**config.mk**
```make
export PLATFORM = asap7
export DESIGN_NAME = multi_edge_detector
export DESIGN_NICKNAME = d
export VERILOG_FILES = /design/src/rtl/multi_edge_detector.sv
export SDC_FILE = /design/constraint.sdc
export NUM_CORES = 1
export LEC_CHECK = 0
export ABC_AREA = 1
export BUFFER_PORTS_ARGS = -buffer_cell BUFx2_ASAP7_75t_R
export CAP_MARGIN = 20
export CORE_MARGIN = 1.2
export CORE_UTILIZATION = 35
export CORNER = WC
export CTS_CLUSTER_DIAMETER = 20
export DETAILED_ROUTE_END_ITERATION = 12
export PLACE_DENSITY_LB_ADDON = 0.08
export SLEW_MARGIN = 20
export SYNTH_ARGS = -nofsm -noshare
export SYNTH_HDL_FRONTEND = slang
export SYNTH_SLANG_ARGS = --single-unit
```
**constraint.sdc**
```tcl
# times in ps, capacitances in fF
create_clock -name clk -period 500 [get_ports clk]
set_clock_uncertainty 15 [all_clocks]
set_input_delay 25 -clock clk [delete_from_list [all_inputs] [get_ports clk]]
set_output_delay 25 -clock clk [all_outputs]
set_load 5 [all_outputs]
```
**src/rtl/multi_edge_detector.sv**
```systemverilog
// Multi-channel edge detector: optional input synchroniser, per-channel edge mode,
// retriggerable stretched pulse, sticky flag and saturating edge counter per channel.
module multi_edge_detector #(
  parameter int unsigned WIDTH       = 8,
  parameter int unsigned SYNC_STAGES = 2,
  parameter int unsigned PULSE_LEN   = 1,
  parameter int unsigned CNT_W       = 8,
  localparam int unsigned SelW       = (WIDTH > 1) ? $clog2(WIDTH) : 1
) (
  input  logic               clk,
  input  logic               reset,
  input  logic [WIDTH-1:0]   din,
  input  logic [2*WIDTH-1:0] mode,
  input  logic [WIDTH-1:0]   clr,
  input  logic [SelW-1:0]    cnt_sel,
  output logic [WIDTH-1:0]   dout,
  output logic [WIDTH-1:0]   sticky,
  output logic [CNT_W-1:0]   cnt_out
);

  localparam int unsigned TimerW = $clog2(PULSE_LEN + 1);
  localparam logic [TimerW-1:0] PulseLoad = TimerW'(PULSE_LEN);
  localparam logic [CNT_W-1:0]  CntMax    = '1;

  logic [WIDTH-1:0] s;

  if (SYNC_STAGES == 0) begin : g_no_sync
    assign s = din;
  end else begin : g_sync
    logic [WIDTH-1:0] sync_q [SYNC_STAGES];
    logic [WIDTH-1:0] sync_d [SYNC_STAGES];

    always_comb begin
      sync_d[0] = din;
      for (int k = 1; k < int'(SYNC_STAGES); k++) begin
        sync_d[k] = sync_q[k-1];
      end
    end

    always_ff @(posedge clk or posedge reset) begin
      if (reset) begin
        sync_q <= '{default: '0};
      end else begin
        sync_q <= sync_d;
      end
    end

    assign s = sync_q[SYNC_STAGES-1];
  end

  logic [WIDTH-1:0]  prev_q, prev_d;
  logic [WIDTH-1:0]  sticky_q, sticky_d;
  logic [WIDTH-1:0]  rise, fall, edge_hit;
  logic [TimerW-1:0] timer_q [WIDTH];
  logic [TimerW-1:0] timer_d [WIDTH];
  logic [CNT_W-1:0]  cnt_q [WIDTH];
  logic [CNT_W-1:0]  cnt_d [WIDTH];

  // prev follows s in every mode so enabling a channel never sees stale history.
  assign prev_d = s;
  assign rise   = s & ~prev_q;
  assign fall   = ~s & prev_q;

  always_comb begin
    edge_hit = '0;
    for (int i = 0; i < int'(WIDTH); i++) begin
      case (mode[2*i +: 2])
        2'b01:   edge_hit[i] = rise[i];
        2'b10:   edge_hit[i] = fall[i];
        2'b11:   edge_hit[i] = rise[i] | fall[i];
        default: edge_hit[i] = 1'b0;
      endcase
    end
  end

  always_comb begin
    sticky_d = '0;
    for (int i = 0; i < int'(WIDTH); i++) begin
      timer_d[i] = '0;
      cnt_d[i]   = cnt_q[i];
      if (edge_hit[i]) begin
        timer_d[i] = PulseLoad;
      end else if (timer_q[i] != '0) begin
        timer_d[i] = timer_q[i] - 1'b1;
      end
      sticky_d[i] = edge_hit[i] | (sticky_q[i] & ~clr[i]);
      // An edge coinciding with clr counts as the first edge after the clear.
      if (clr[i]) begin
        cnt_d[i] = edge_hit[i] ? CNT_W'(1) : '0;
      end else if (edge_hit[i] && (cnt_q[i] != CntMax)) begin
        cnt_d[i] = cnt_q[i] + 1'b1;
      end
    end
  end

  always_ff @(posedge clk or posedge reset) begin
    if (reset) begin
      prev_q   <= '0;
      sticky_q <= '0;
      timer_q  <= '{default: '0};
      cnt_q    <= '{default: '0};
    end else begin
      prev_q   <= prev_d;
      sticky_q <= sticky_d;
      timer_q  <= timer_d;
      cnt_q    <= cnt_d;
    end
  end

  always_comb begin
    dout = '0;
    for (int i = 0; i < int'(WIDTH); i++) begin
      dout[i] = (timer_q[i] != '0);
    end
  end

  assign sticky = sticky_q;

  always_comb begin
    cnt_out = '0;
    for (int i = 0; i < int'(WIDTH); i++) begin
      if (cnt_sel == SelW'(i)) begin
        cnt_out = cnt_q[i];
      end
    end
  end

endmodule

```
==> qor.yml <==
status: "finished clean"
leakage_nw: 1190
m4WireLength_um: 99
synthArstFlopShare_pct: 100
grt_max_degree: 33
crit_type: "flop to output port"
tightest_slew_ps: 138
whs_ps: 7.46
drc_errors: 0
fmax_mhz: 2110
cts.sinks: 104
vdd_drop_max_uv: 1570
required_ps: 460
viasPerCell: 6.27
min_to: "g_sync.sync_d[1]"
grt_overflow: 0
cts-root-buf: "BUFx4"
worstHoldStart: "din[1]"
die_w_um: 19.3
rr_worst_depth: 8
rsz0062_at_grt: "false"
grtUsagem3_pct: 14.7
hpwlAfterDp_um: 1500
power_density_mw_per_mm2: 3250
rows: 61
area_growth_pct: 25.2
finalInstanceArea_um2: 125
crit_path_end_kind: "output port"
worstSetupStartpointType: "flop"
maxSlewHeadroom_pct: 56.9
clk_pin_slew_worst_paths_ps: 45
cts_buffers: 9
grt_pass1_vias: 6618
final_nets: 1034
rr_endpoint: "cnt_q[53]"
antenna_cells: 0
grt-busiest-layer: "M2"
dr.pass1.iters: 2
reg2reg_from: "cnt_q[49]"
postRouteAntennaNets: 0
cp.arrival_ps: 435
wl_m3_um: 1090
avgSynthCellArea_um2: 0.149
yosys_warnings: 1
hold_path_depth: 5
hold_class: "input pin to flop"
power_w: 0.000405
drive_gt1_share_pct: 37.3
clk_path_buf_depth: 2
drt-m2-wl_um: 859
finalCritPeriodShare_pct: 95.0
final_util_pct: 45.1
timing.reg2reg.setup_slack_ps: 33
period_needed_ps: 475
clock_latency_ps: 102
tns_ps: 0
coreArea_um2: 277
synth_cells: 670
io_pins: 61
grt_util_all_layers_pct: 7.01
hold_violations: 0
syn-cell-area_um2: 99.6
grt_pass1_wl_um: 3330
cp_max_fo: 4
synth_ff_type: "DFFASRHQNx1"
initial_core_util_pct: 36.0
numPortBuffers: 60
die_height_um: 19.3
ys_seq_area_share_pct: 39.6
drv_slew: 0
drt_iter0_markers: 123
ys_types: 32
vias: 7053
dpl-instance-area_um2: 110
gp_congestion: 0.544
finalSetupViolations: 0
wl_per_cell_um: 1.87
die-area_um2: 371
htree_levels: 3
grt_use_m4_pct: 1.54
ys_seq_elements: 104
m2_usage_pct: 16.1
maxCapViolCount: 0
wirelength_um: 2100
cts_tree: "done"
[critical path: stages (launching register included)]
cell and delay [ps]:
DFFASRHQNx1 115, INVx1 55, NAND2x1 36, NAND2x1 19
OR4x1 64, BUFx2 46
[state kept, by name (all words and copies together) (netlist names)]
name           count
dout               8
cnt_q             64
sticky             8
prev_q             8
prev_d             8
g_sync.sync_d      8
[how the worst max path moves through the flow]
stage | to | depth (start not counted) | slack [ps] | from
detailed placement | cnt_q[1] | 6 | 65 | cnt_q[0]
global placement | cnt_q[0] | 6 | 69 | cnt_q[0]
global route | cnt_out[5] | 5 | 2 | cnt_q[13]
CTS | cnt_out[0] | 4 | 2 | cnt_q[48]
floorplan | cnt_q[17] | 6 | 100 | cnt_q[17]
finish | cnt_out[5] | 5 | 25 | cnt_q[13]
[metal layers]
layer  share of wire, %  up-vias
M7                    0        -
M6                    0        0
M5                  2.5        0
M4                  4.7       47
M3                   52      241
M2                   41     4039
M1                    -     2726
[synthesized netlist by cell type, drive strengths merged, types with 13 or more instances]
library cell / number / area (µm²)
AND3: 23 / 2.01
AO21: 32 / 2.80
AO22: 13 / 1.71
AOI21: 32 / 3.73
BUF: 21 / 2.26
DFFASRHQN: 104 / 39.4
INV: 134 / 6.44
NAND2: 40 / 4.43
NAND3: 32 / 7.23
NOR2: 48 / 5.13
NOR3: 16 / 3.62
OA21: 16 / 1.63
OAI21: 121 / 14.1
[what timing repair did]
| item | CTS | global route |
|---|---|---|
| setup buffers | 3 | 51 |
| setup endpoints to repair | 3 | 6 |
| hold endpoints to repair | 122 | 2 |
| resized for setup | 1 | 3 |
| hold buffers | 112 | 2 |
| pin swaps | 0 | 0 |
[final cells by class]
| type | count | area (µm²) |
|---|---|---|
| clock buffers | 13 | 1.65 |
| clock inverters | 3 | 0.262 |
| fillers | 1405 | 152 |
| inverters | 134 | 6.55 |
| multi-input cells | 410 | 51.4 |
| flip-flops and latches | 104 | 39.4 |
| well taps | 122 | 3.56 |
| tie cells | 104 | 4.55 |
| repair buffers | 234 | 17.3 |
[placed cells by master (no fill, tap or decap)]
cell type,count
BUFx2,226
OAI21x1,121
INVx1,104
DFFASRHQNx1,104
TIEHIx1,104
AOI21x1,32
AO21x1,32
NOR2x1,32
NAND2x1,24
AND3x1,23
INVx2,21
NOR2x2,16
NAND3x2,16
NAND3x1,16
NAND2x2,16
OA21x2,16
AO22x1,13
AND2x2,10
INVx4,9
BUFx4,9
NOR3x2,8
NOR3x1,8
XOR2x2,8
AOI221x1,6
BUFx3,6
AOI22x1,5
OA211x2,4
BUFx8,3
INVx3,2
OR4x1,2
AO32x1,1
OR3x1,1
BUFx10,1
INVx5,1
BUFx5,1
BUFx6f,1
[power breakdown]
group	switching, W	internal (W)	total, W
clock network	0.0000649	0.0000503	0.000115
logic	0.0000811	0.0000478	0.000130
registers	0.0000119	0.000148	0.000160
total	0.000158	0.000246	0.000405
[cells by family (layout without fill, tap and decap cells)]
kind of cell	after synthesis	in the layout	synth area share (%)
xor+xnor	8	8	1.29
other cells	1	104	0.0439
flops	104	104	39.6
simple gates	172	172	23.7
compound gates	230	230	26.6
buf+inv	155	384	8.74
[metrics by stage]
| step | cells | setup WS (ps) |
|---|---|---|
| 2_1_floorplan | 773 | 100 |
| 3_3_place_gp | 940 | 68.6 |
| 3_5_place_dp | 940 | 64.8 |
| 4_1_cts | 1071 | 1.59 |
| 5_1_grt | 1124 | 1.94 |
| 6_report | 1124 | 25.2 |
Note: power is estimated with default switching activity, not from simulation.
